<file path="config.mk">
export PLATFORM = ihp-sg13g2
export DESIGN_NAME = axi_to_apb_bridge_flat
export DESIGN_NICKNAME = d
export VERILOG_FILES = /design/src/rtl/axi_to_apb_bridge_if.sv /design/src/rtl/axi_to_apb_bridge.sv /design/src/flat_wrapper.sv
export SDC_FILE = /design/constraint.sdc
export NUM_CORES = 1
export LEC_CHECK = 0
export CORE_ASPECT_RATIO = 0.8
export CORE_MARGIN = 20
export CORE_UTILIZATION = 45
export DETAILED_ROUTE_END_ITERATION = 16
export DONT_BUFFER_PORTS = 1
export GPL_TIMING_DRIVEN = 0
export HOLD_SLACK_MARGIN = 0.15
export SLEW_MARGIN = 20
export SYNTH_ARGS = -nofsm -noshare
export SYNTH_HDL_FRONTEND = slang
export SYNTH_SLANG_ARGS = --single-unit
export TNS_END_PERCENT = 20
</file>
<file path="constraint.sdc">
create_clock -name clk -period 1.5 [get_ports clk]
set_input_delay 0.075 -clock clk [delete_from_list [all_inputs] [get_ports clk]]
set_output_delay 0.075 -clock clk [all_outputs]
set_load 0.03 [all_outputs]
</file>
<file path="src/rtl/axi_to_apb_bridge_if.sv">
// Bundle of the AXI write channels and APB master signals seen by the bridge.
// The slave modport is the bridge's view; master is the AXI-side driver.
interface axi_to_apb_bridge_if #(
  parameter int unsigned ADDR_WIDTH = 32,
  parameter int unsigned DATA_WIDTH = 32
);
  logic [ADDR_WIDTH-1:0] awaddr;
  logic                  awvalid;
  logic                  awready;
  logic [DATA_WIDTH-1:0] wdata;
  logic                  wvalid;
  logic                  wready;
  logic                  bvalid;
  logic                  bready;
  logic                  PSEL;
  logic                  PENABLE;
  logic                  PWRITE;
  logic [ADDR_WIDTH-1:0] PADDR;
  logic [DATA_WIDTH-1:0] PWDATA;

  modport master (
    output awaddr, awvalid, wdata, wvalid, bready,
    input  awready, wready, bvalid, PSEL, PENABLE, PWRITE, PADDR, PWDATA
  );

  modport slave (
    input  awaddr, awvalid, wdata, wvalid, bready,
    output awready, wready, bvalid, PSEL, PENABLE, PWRITE, PADDR, PWDATA
  );
endinterface

</file>
<file path="src/rtl/axi_to_apb_bridge.sv">
// Write-only bridge: one AW starts a fixed-length incrementing burst, each W beat
// becomes an APB setup+access pair, and a single B response closes the burst.
module axi_to_apb_bridge #(
  parameter int unsigned ADDR_WIDTH = 32,
  parameter int unsigned DATA_WIDTH = 32,
  parameter int unsigned BURST_LEN  = 4,
  parameter int unsigned ADDR_INC   = 4
) (
  input logic               clk,
  input logic               rst,
  axi_to_apb_bridge_if.slave bus
);

  localparam int unsigned CntW = (BURST_LEN > 1) ? $clog2(BURST_LEN) : 1;

  typedef enum logic [2:0] {StIdle, StWdata, StSetup, StAccess, StResp} state_e;

  state_e                state_q, state_d;
  logic [ADDR_WIDTH-1:0] addr_q, addr_d;
  logic [ADDR_WIDTH-1:0] paddr_q, paddr_d;
  logic [DATA_WIDTH-1:0] pwdata_q, pwdata_d;
  logic [CntW-1:0]       beat_q, beat_d;
  logic                  psel_q, psel_d;
  logic                  penable_q, penable_d;
  logic                  bvalid_q, bvalid_d;
  logic                  last_beat;

  assign last_beat = (beat_q == CntW'(BURST_LEN - 1));

  always_comb begin
    state_d     = state_q;
    addr_d      = addr_q;
    paddr_d     = paddr_q;
    pwdata_d    = pwdata_q;
    beat_d      = beat_q;
    psel_d      = psel_q;
    penable_d   = penable_q;
    bvalid_d    = bvalid_q;
    bus.awready = 1'b0;
    bus.wready  = 1'b0;
    unique case (state_q)
      StIdle: begin
        // Ready mirrors valid so it is never raised speculatively.
        bus.awready = bus.awvalid & ~rst;
        if (bus.awvalid) begin
          addr_d  = bus.awaddr;
          beat_d  = '0;
          state_d = StWdata;
        end
      end
      StWdata: begin
        bus.wready = bus.wvalid & ~rst;
        if (bus.wvalid) begin
          paddr_d   = addr_q;
          pwdata_d  = bus.wdata;
          psel_d    = 1'b1;
          penable_d = 1'b0;
          state_d   = StSetup;
        end
      end
      StSetup: begin
        penable_d = 1'b1;
        state_d   = StAccess;
      end
      StAccess: begin
        psel_d    = 1'b0;
        penable_d = 1'b0;
        addr_d    = addr_q + ADDR_WIDTH'(ADDR_INC);
        beat_d    = beat_q + CntW'(1);
        if (last_beat) begin
          bvalid_d = 1'b1;
          state_d  = StResp;
        end else begin
          state_d = StWdata;
        end
      end
      StResp: begin
        if (bus.bready) begin
          bvalid_d = 1'b0;
          state_d  = StIdle;
        end
      end
      default: state_d = StIdle;
    endcase
  end

  always_ff @(posedge clk) begin
    if (rst) begin
      state_q   <= StIdle;
      addr_q    <= '0;
      paddr_q   <= '0;
      pwdata_q  <= '0;
      beat_q    <= '0;
      psel_q    <= 1'b0;
      penable_q <= 1'b0;
      bvalid_q  <= 1'b0;
    end else begin
      state_q   <= state_d;
      addr_q    <= addr_d;
      paddr_q   <= paddr_d;
      pwdata_q  <= pwdata_d;
      beat_q    <= beat_d;
      psel_q    <= psel_d;
      penable_q <= penable_d;
      bvalid_q  <= bvalid_d;
    end
  end

  // Writes only, so PWRITE simply tracks PSEL.
  assign bus.PSEL    = psel_q;
  assign bus.PWRITE  = psel_q;
  assign bus.PENABLE = penable_q;
  assign bus.PADDR   = paddr_q;
  assign bus.PWDATA  = pwdata_q;
  assign bus.bvalid  = bvalid_q;

endmodule

</file>
<file path="src/flat_wrapper.sv">
// flat-port wrapper written by rule: the top's interface ports become plain ports
module axi_to_apb_bridge_flat 
#(
  parameter int unsigned ADDR_WIDTH = 32,
  parameter int unsigned DATA_WIDTH = 32,
  parameter int unsigned BURST_LEN  = 4,
  parameter int unsigned ADDR_INC   = 4
)
  (clk, rst, bus_awaddr, bus_awvalid, bus_wdata, bus_wvalid, bus_bready, bus_awready, bus_wready, bus_bvalid, bus_PSEL, bus_PENABLE, bus_PWRITE, bus_PADDR, bus_PWDATA);
  axi_to_apb_bridge_if #(.ADDR_WIDTH(ADDR_WIDTH), .DATA_WIDTH(DATA_WIDTH)) bus_i ();
  input logic clk;
  input logic rst;
  input wire logic [$bits(bus_i.awaddr)-1:0] bus_awaddr;
  input wire logic [$bits(bus_i.awvalid)-1:0] bus_awvalid;
  input wire logic [$bits(bus_i.wdata)-1:0] bus_wdata;
  input wire logic [$bits(bus_i.wvalid)-1:0] bus_wvalid;
  input wire logic [$bits(bus_i.bready)-1:0] bus_bready;
  output wire logic [$bits(bus_i.awready)-1:0] bus_awready;
  output wire logic [$bits(bus_i.wready)-1:0] bus_wready;
  output wire logic [$bits(bus_i.bvalid)-1:0] bus_bvalid;
  output wire logic [$bits(bus_i.PSEL)-1:0] bus_PSEL;
  output wire logic [$bits(bus_i.PENABLE)-1:0] bus_PENABLE;
  output wire logic [$bits(bus_i.PWRITE)-1:0] bus_PWRITE;
  output wire logic [$bits(bus_i.PADDR)-1:0] bus_PADDR;
  output wire logic [$bits(bus_i.PWDATA)-1:0] bus_PWDATA;
  assign bus_i.awaddr = bus_awaddr;
  assign bus_i.awvalid = bus_awvalid;
  assign bus_i.wdata = bus_wdata;
  assign bus_i.wvalid = bus_wvalid;
  assign bus_i.bready = bus_bready;
  assign bus_awready = bus_i.awready;
  assign bus_wready = bus_i.wready;
  assign bus_bvalid = bus_i.bvalid;
  assign bus_PSEL = bus_i.PSEL;
  assign bus_PENABLE = bus_i.PENABLE;
  assign bus_PWRITE = bus_i.PWRITE;
  assign bus_PADDR = bus_i.PADDR;
  assign bus_PWDATA = bus_i.PWDATA;
  axi_to_apb_bridge #(.ADDR_WIDTH(ADDR_WIDTH), .DATA_WIDTH(DATA_WIDTH), .BURST_LEN(BURST_LEN), .ADDR_INC(ADDR_INC)) u_core (.clk(clk), .rst(rst), .bus(bus_i));
endmodule
</file>
==> results of run 1 <==
## flip-flops by register name, indices dropped and copies added (netlist names)
register	count
u_core.bus.PENABLE	1
u_core.bus.PADDR	32
u_core.addr_q	32
u_core.beat_q	2
u_core.bus.PWDATA	32
u_core.bus.bvalid	1
u_core.state_q	3
u_core.bus.PSEL	1
## worst max path at each step
stage	from	slack (ns)	to	cells past startpoint
final	u_core.addr_q[11]	0.05	u_core.addr_q[24]	6
after global routing	u_core.state_q[2]	-0.04	bus_wready	7
after CTS	u_core.state_q[1]	0.02	u_core.addr_q[2]	10
after detailed placement	u_core.state_q[1]	-0.39	u_core.addr_q[25]	10
after global placement	u_core.addr_q[4]	0.05	u_core.addr_q[13]	6
after floorplan	u_core.state_q[2]	0.30	u_core.addr_q[13]	7
## placed cells by master, fill, tap and decap left out, types with 7 or more instances in the layout
| cell | count |
|---|---|
| sg13g2_nand2_1 | 154 |
| sg13g2_dfrbpq_1 | 104 |
| sg13g2_tiehi | 104 |
| sg13g2_a21oi_1 | 93 |
| sg13g2_dlygate4sd3_1 | 69 |
| sg13g2_buf_1 | 62 |
| sg13g2_buf_2 | 29 |
| sg13g2_nor2_1 | 27 |
| sg13g2_o21ai_1 | 21 |
| sg13g2_inv_1 | 19 |
| sg13g2_nand3_1 | 17 |
| sg13g2_buf_16 | 16 |
| sg13g2_nand4_1 | 13 |
| sg13g2_a22oi_1 | 11 |
| sg13g2_or2_1 | 9 |
| sg13g2_a221oi_1 | 9 |
| sg13g2_nor4_1 | 9 |
| sg13g2_and3_1 | 8 |
| sg13g2_mux2_1 | 8 |
| sg13g2_and2_1 | 8 |
| sg13g2_buf_4 | 8 |
| sg13g2_and4_1 | 7 |
## layer usage
| layer | wire [um] | part of all wire (%) |
|---|---|---|
| Metal5 | 32 | 0.13 |
| Metal4 | 740 | 3.1 |
| Metal3 | 11300 | 46 |
| Metal2 | 12200 | 50 |
## cell type report
type	instances	area share (%)
clock inverter	8	0.344
multi-input combinational	426	30.6
inverter	12	0.530
buffer	55	3.94
clock buffer	17	5.92
sequential	104	40.3
timing repair buffer	118	12.4
tie	104	5.96
## per-stage QoR
stage / area, um2 / util (%) / total power, mW / setup slack, ns / setup TNS, ns
floorplan: 10300 / - / 4.90 / 0.297 / 0
global placement: 10300 / 50.7 / 5.14 / 0.0530 / 0
detailed placement: 10500 / 52.0 / 5.24 / -0.386 / -20.86
CTS: 12600 / 62.2 / 7.84 / 0.0194 / 0
global route: 12700 / 62.5 / 8.11 / -0.0363 / -0.389
finish: 12700 / 62.5 / 7.85 / 0.0488 / 0
## worst reg2reg max path, stage by stage, from the launching register on
cell,delay [ns]
sg13g2_dfrbpq_1,0.24
sg13g2_and4_1,0.25
sg13g2_nand4_1,0.17
sg13g2_buf_1,0.15
sg13g2_nor4_1,0.23
sg13g2_mux2_1,0.21
sg13g2_a21oi_1,0.08
## repair_timing
item                                    in CTS  in global routing
endpoints found under the hold margin       70                  0
pin swaps                                    5                  3
setup buffers                               10                  1
hold buffers                                69                  0
endpoints found under the setup margin      85                 70
gates resized for setup                     22                 17
## synthesized netlist by cell type (all sizes together) (9+ instances only)
| library cell | instances | area, um2 |
|---|---|---|
| dfrbpq | 104 | 5090 |
| nor2 | 30 | 218 |
| or2 | 9 | 81.6 |
| nor4 | 10 | 120 |
| nand4 | 13 | 142 |
| nand3 | 17 | 154 |
| o21ai | 21 | 191 |
| inv | 12 | 65.3 |
| a22oi | 11 | 119 |
| nand2 | 155 | 1120 |
| a21oi | 94 | 858 |
| a221oi | 9 | 131 |
| buf | 56 | 486 |
## report_power, final
group / switching, mW / internal (mW) / total, mW
combinational: 0.616 / 0.485 / 1.10
sequential: 0.232 / 4.08 / 4.32
clock: 0.821 / 1.61 / 2.43
total: 1.67 / 6.18 / 7.85
## kinds of logic after synthesis
| logic type | synth area share, % |
|---|---|
| and+or+nand+nor | 24.4 |
| DFF | 53.6 |
| buffers and inverters | 5.80 |
| muxes | 1.53 |
| xor gates and xnor gates | 0.764 |
| AOI/OAI and AO/OA | 13.8 |
| other | 0.0764 |
==> run summary, run 1 <==
total global routing overflow = 0
DRC violation count after routing = 0
classification of the worst-slack hold path = input port to flip-flop
max incr delay on CP = 0.25 ns
dominant synthesized flop cell = sg13g2_dfrbpq_1
hold slack final = 0.160 ns
RSZ-0062 raised after global routing = yes
cell chain of the critical path = and4_1 -> nand4_1 -> buf_1 -> nor4_1 -> mux2_1 -> a21oi_1
die boundary height = 170 um
number of global-route vias before repair = 5007
cell area after synthesis = 9500 um2
Placed Cells incl. Taps = 740
overall via count from detail_route = 4899
final hold violations = 0
Peak VDD IR = 21.3 mV
number of max-cap violations = 0
horizontal die dimension = 202 um
FMAX = 689 MHz
global-route wire length before repair = 36500 um
Metal2 usage = 22.7%
failing checks = fanout limit
Initial Utilization = 47.0%
destination of the worst hold path = u_core.bus.PADDR[27]
Ys Warns = 1
class of the most critical setup path = flip-flop to flip-flop
worst hold path cell count = 4
final-stage net count = 907
layout cell share with drive strength beyond 1 = 8.06%
fin cells = 844
number of DRC markers in iteration 0 = 262
WL per Instance = 28.7 um
total area of multi-input combinational cells = 3870 um2
clock transition time at the flip-flop clock pins of the worst setup and hold paths = 0.03 ns
RD Place Congestion = 0.567
deepest level of the CTS H-tree = 4
max-fanout violation count = 1
Area growth syn-to-layout = 33.2%
final period utilization = 96.7%
Filler Cells Inserted = 1049
post-layout minimum cycle time = 1.45 ns
maximum number of pins on one net before global-route repair = 17
# port buffers = 0
reg2reg start = u_core.addr_q[11]
CP arrival = 1.62 ns
endpoint of the lowest-slack register-to-register path = u_core.addr_q[24]
number of distinct standard cells referenced by the synthesized netlist = 32
number of detailed-routing iterations run before antenna repair = 4
Longest Clk Path Bufs = 2
count of mapped cells out of synthesis = 599
sequential share of the synthesized area = 53.6%
global-route track usage on Metal3 = 15.7%
Clock Sinks = 104
Slew HR = 88.4%
Clock Skews = 0.0120 ns
maximum fanout count along the critical path = 6
CP endpoint kind = flip-flop
CTS tree = done
crit path launch type = flip-flop
area of the core = 20200 um2
detailed-placement wirelength estimate = 19000 um
total routing usage reported by global routing = 9.41%
Placement Rows = 33
required time worst endpoint = 1.67 ns
count of pins over their slew limit = 0
fraction of Metal4 tracks used by global routing = 0.0393%
number of antenna cells inserted = 0
residual antenna-violating net count after detailed routing = 0
antenna violations before repair = 0
average footprint of a synthesized cell = 15.9 um2
P_leak = 549 nW
Reg2Reg Depth = 6
number of buffer and inverter instances along the worst setup path = 1
inserted tap cell count = 0
mean number of vias per cell = 5.80
CP max-delay cell = sg13g2_and4_1
routing layer with the top usage in global route = Metal2
post-detailed-routing wire length = 24200 um
Clock Latency Late Sink = 0.30 ns
final setup vio count = 0
CTS Buf Count = 17
R2R setup slack = 0.05 ns
Storage cell area = 5090 um2
clock tree root buffer cell = sg13g2_buf_8
number of register bits inferred by synthesis = 104
Largest delay share family, worst path = simple AND/OR/NAND/NOR gates
total power per unit cell area = 620 nW/um2
Die Footprint = 34400 um2
count of boundary I/O pins = 139
transition time at the pin with the least slew margin = 0.291 ns
run status = complete, but fails checks
HP Start = bus_wvalid
Note: power is estimated with default switching activity, not from simulation.
==> run 2, diff against run 1 <==
ABC_AREA = 1   (was unset)
PLACE_DENSITY = 0.73   (was unset)
==> run 2 against run 1 <==
Effect of this change: largest power group unchanged; critical path depth increased by 11; routed wire length decreased by 8.6%; sequential cell count unchanged; clock skew decreased by 0.0067 ns; utilization increased by 1.7 points; the flow finishes with violations (fanout limit, setup timing).
==> run summary, run 2 <==
Largest delay share family, worst path = simple AND/OR/NAND/NOR gates
Clock Sinks = 104
detailed-placement wirelength estimate = 16700 um
total global routing overflow = 0
setup ws final = -0.697 ns
crit path launch type = flip-flop
final-stage net count = 883
RSZ-0062 raised after global routing = yes
P_leak = 506 nW
class of the most critical setup path = flip-flop to flip-flop
run status = complete, but fails checks
CP max-delay cell = sg13g2_dfrbpq_2
Compound-Gate Fraction of Synth Area = 22.5%
required time worst endpoint = 1.67 ns
count of boundary I/O pins = 139
cell chain of the critical path = nand3_1 -> nor3_2 -> nand4_1 -> buf_2 -> nor3_2 -> nand4_1 -> buf_2 -> nor3_2 -> nand4_1 -> nor3_2 -> nand4_1 -> nor3_2 -> buf_8 -> nand2_2 -> xnor2_1 -> o21ai_1 -> a21oi_1
dominant combinational cell family by area after synthesis = compound AO/OA/AOI/OAI gates
Longest Clk Path Bufs = 2
transition time at the pin with the least slew margin = 0.346 ns
reg2reg start = u_core.addr_q[4]
Final TNS setup = -6.87 ns
CP arrival = 2.36 ns
CTS Buf Count = 17
Area growth syn-to-layout = 35.5%
most instantiated cells after synthesis = sg13g2_dfrbpq_1 (104), sg13g2_a21oi_1 (101), sg13g2_inv_1 (93), sg13g2_o21ai_1 (83), sg13g2_buf_1 (36)
destination of the worst hold path = u_core.bus.PADDR[31]
global-route wire length before repair = 33000 um
total routing usage reported by global routing = 8.75%
mean number of vias per cell = 5.67
number of antenna cells inserted = 0
most frequent cell on the critical path = sg13g2_nor3_2
max-fanout violation count = 1
Clock Latency Late Sink = 0.30 ns
number of buffer and inverter instances along the worst setup path = 3
number of distinct standard cells referenced by the synthesized netlist = 29
HP Start = bus_wvalid
inserted tap cell count = 0
fin cells = 820
Ys Warns = 1
count of mapped cells out of synthesis = 567
number of detailed-routing iterations run before antenna repair = 4
Die Footprint = 33100 um2
# port buffers = 0
max incr delay on CP = 0.19 ns
failing checks = fanout limit, setup timing
XOR/XNOR Fraction of Synth Area = 0.481%
clock transition time at the flip-flop clock pins of the worst setup and hold paths = 0.03 ns
number of DRC markers in iteration 0 = 276
maximum fanout count along the critical path = 8
final hold violations = 0
dominant synthesized flop cell = sg13g2_dfrbpq_1
Initial Utilization = 47.4%
number of global-route vias before repair = 4566
number of register bits inferred by synthesis = 104
Slew HR = 86.2%
sequential share of the synthesized area = 56.3%
antenna violations before repair = 0
die boundary height = 167 um
cell area after synthesis = 9050 um2
Placed Cells incl. Taps = 705
hold slack final = 0.206 ns
most used cells in the layout excluding fill and tap cells = sg13g2_tiehi (104), sg13g2_dfrbpq_1 (101), sg13g2_a21oi_1 (100), sg13g2_inv_1 (99), sg13g2_o21ai_1 (83)
RD Place Congestion = 0.535
total power per unit cell area = 616 nW/um2
largest cells by area after synthesis = sg13g2_dfrbpq_1 (56%), sg13g2_a21oi_1 (10%), sg13g2_o21ai_1 (8.3%), sg13g2_inv_1 (5.6%), sg13g2_buf_1 (2.9%)
most used standard cell by instance count after synthesis = sg13g2_dfrbpq_1
classification of the worst-slack hold path = input port to flip-flop
residual antenna-violating net count after detailed routing = 0
Placement Rows = 32
clock tree root buffer cell = sg13g2_buf_8
post-synthesis simple-gate area fraction = 10.9%
WL per Instance = 27.0 um
final setup vio count = 16
most area-hungry cell type in the Yosys netlist = sg13g2_dfrbpq_1
DRC violation count after routing = 0
number of max-cap violations = 0
horizontal die dimension = 199 um
Crit path depth = 17
R2R setup slack = -0.70 ns
FMAX = 455 MHz
most common cell after layout, fill and taps aside = sg13g2_tiehi
CP endpoint kind = flip-flop
average footprint of a synthesized cell = 16.0 um2
Peak VDD IR = 11.6 mV
deepest level of the CTS H-tree = 4
post-layout minimum cycle time = 2.20 ns
worst hold path cell count = 5
CTS tree = done
core occupancy in the finished layout = 64.2%
layout cell share with drive strength beyond 1 = 8.29%
endpoint of the lowest-slack register-to-register path = u_core.addr_q[28]
area of the core = 19100 um2
Reg2Reg Depth = 17
count of pins over their slew limit = 0
fraction of synthesized cell area taken by the top area cell type = 56.3%
Clock Skews = 0.00526 ns
maximum number of pins on one net before global-route repair = 17
overall via count from detail_route = 4649
share of cell area taken by muxes after synthesis = 0%
post-detailed-routing wire length = 22200 um
final period utilization = 146%
==> run 2: cell count changes after synthesis, moves of 9 or more <==
cell	before	now
sg13g2_nand2_1	155	29
sg13g2_inv_1	12	93
sg13g2_o21ai_1	21	83
sg13g2_buf_2	13	0
sg13g2_nor2_1	30	19
sg13g2_or2_1	9	0
==> run 2: power by group <==
part	switching [mW]	internal [mW]	total, mW
clock network	0.813	1.61	2.42
logic	0.418	0.329	0.747
registers	0.284	4.10	4.38
total	1.51	6.04	7.55
==> run 2: tightest hold or removal path, cell delays in order <==
cell and delay (ns):
sg13g2_nand3_1 0.04, sg13g2_buf_1 0.11, sg13g2_buf_1 0.11, sg13g2_o21ai_1 0.07, sg13g2_a21oi_1 0.04
==> run 2: how the worst max path moves through the flow <==
stage,slack (ns),from,to
after floorplan,-0.86,u_core.addr_q[4],u_core.addr_q[30]
after global placement,-1.29,u_core.addr_q[4],u_core.addr_q[30]
after detailed placement,-1.52,u_core.addr_q[4],u_core.addr_q[30]
after CTS,-0.85,u_core.addr_q[3],u_core.addr_q[28]
after global routing,-0.87,u_core.addr_q[4],u_core.addr_q[28]
final,-0.70,u_core.addr_q[4],u_core.addr_q[28]
==> run 2: final cells by class <==
| class | count | area, um2 |
|---|---|---|
| Fill cell | 982 | 6840 |
| Sequential cell | 104 | 5100 |
| Multi-Input combinational cell | 326 | 3090 |
| Timing Repair Buffer | 125 | 1610 |
| Tie cell | 104 | 755 |
| Clock buffer | 17 | 749 |
| Inverter | 94 | 524 |
| Buffer | 42 | 383 |
| Clock inverter | 8 | 43.5 |
==> run 2: logic make-up after synthesis <==
| group | Yosys count |
|---|---|
| compound gates | 214 |
| buf+inv | 136 |
| simple gates | 109 |
| flops | 104 |
| xor+xnor | 3 |
| other cells | 1 |
==> run 2: timing repair <==
action | in CTS | in global routing
gates resized for setup | 12 | 26
pin swaps | 12 | 15
hold buffers | 70 | 0
setup buffers | 14 | 7
hold endpoints to repair | 74 | 0
endpoints found under the setup margin | 69 | 66
cloned | 0 | 0
==> run 2: per-layer routing <==
metal	vias up	wire, um	track usage, %
Metal2	2116	12000	22.8
Metal5	-	4	0
Metal3	152	9360	13.2
Metal4	2	819	0
Metal1	2379	-	-
==> run 2: metrics by stage <==
step           instance area [um2]  worst slack (ns)  power, mW
5_1_grt                      12300            -0.873       7.78
3_3_place_gp                  9800             -1.29       4.92
4_1_cts                      12100            -0.852       7.57
3_5_place_dp                 10100             -1.52       4.99
6_report                     12300            -0.697       7.55
2_1_floorplan                 9800            -0.863       4.77
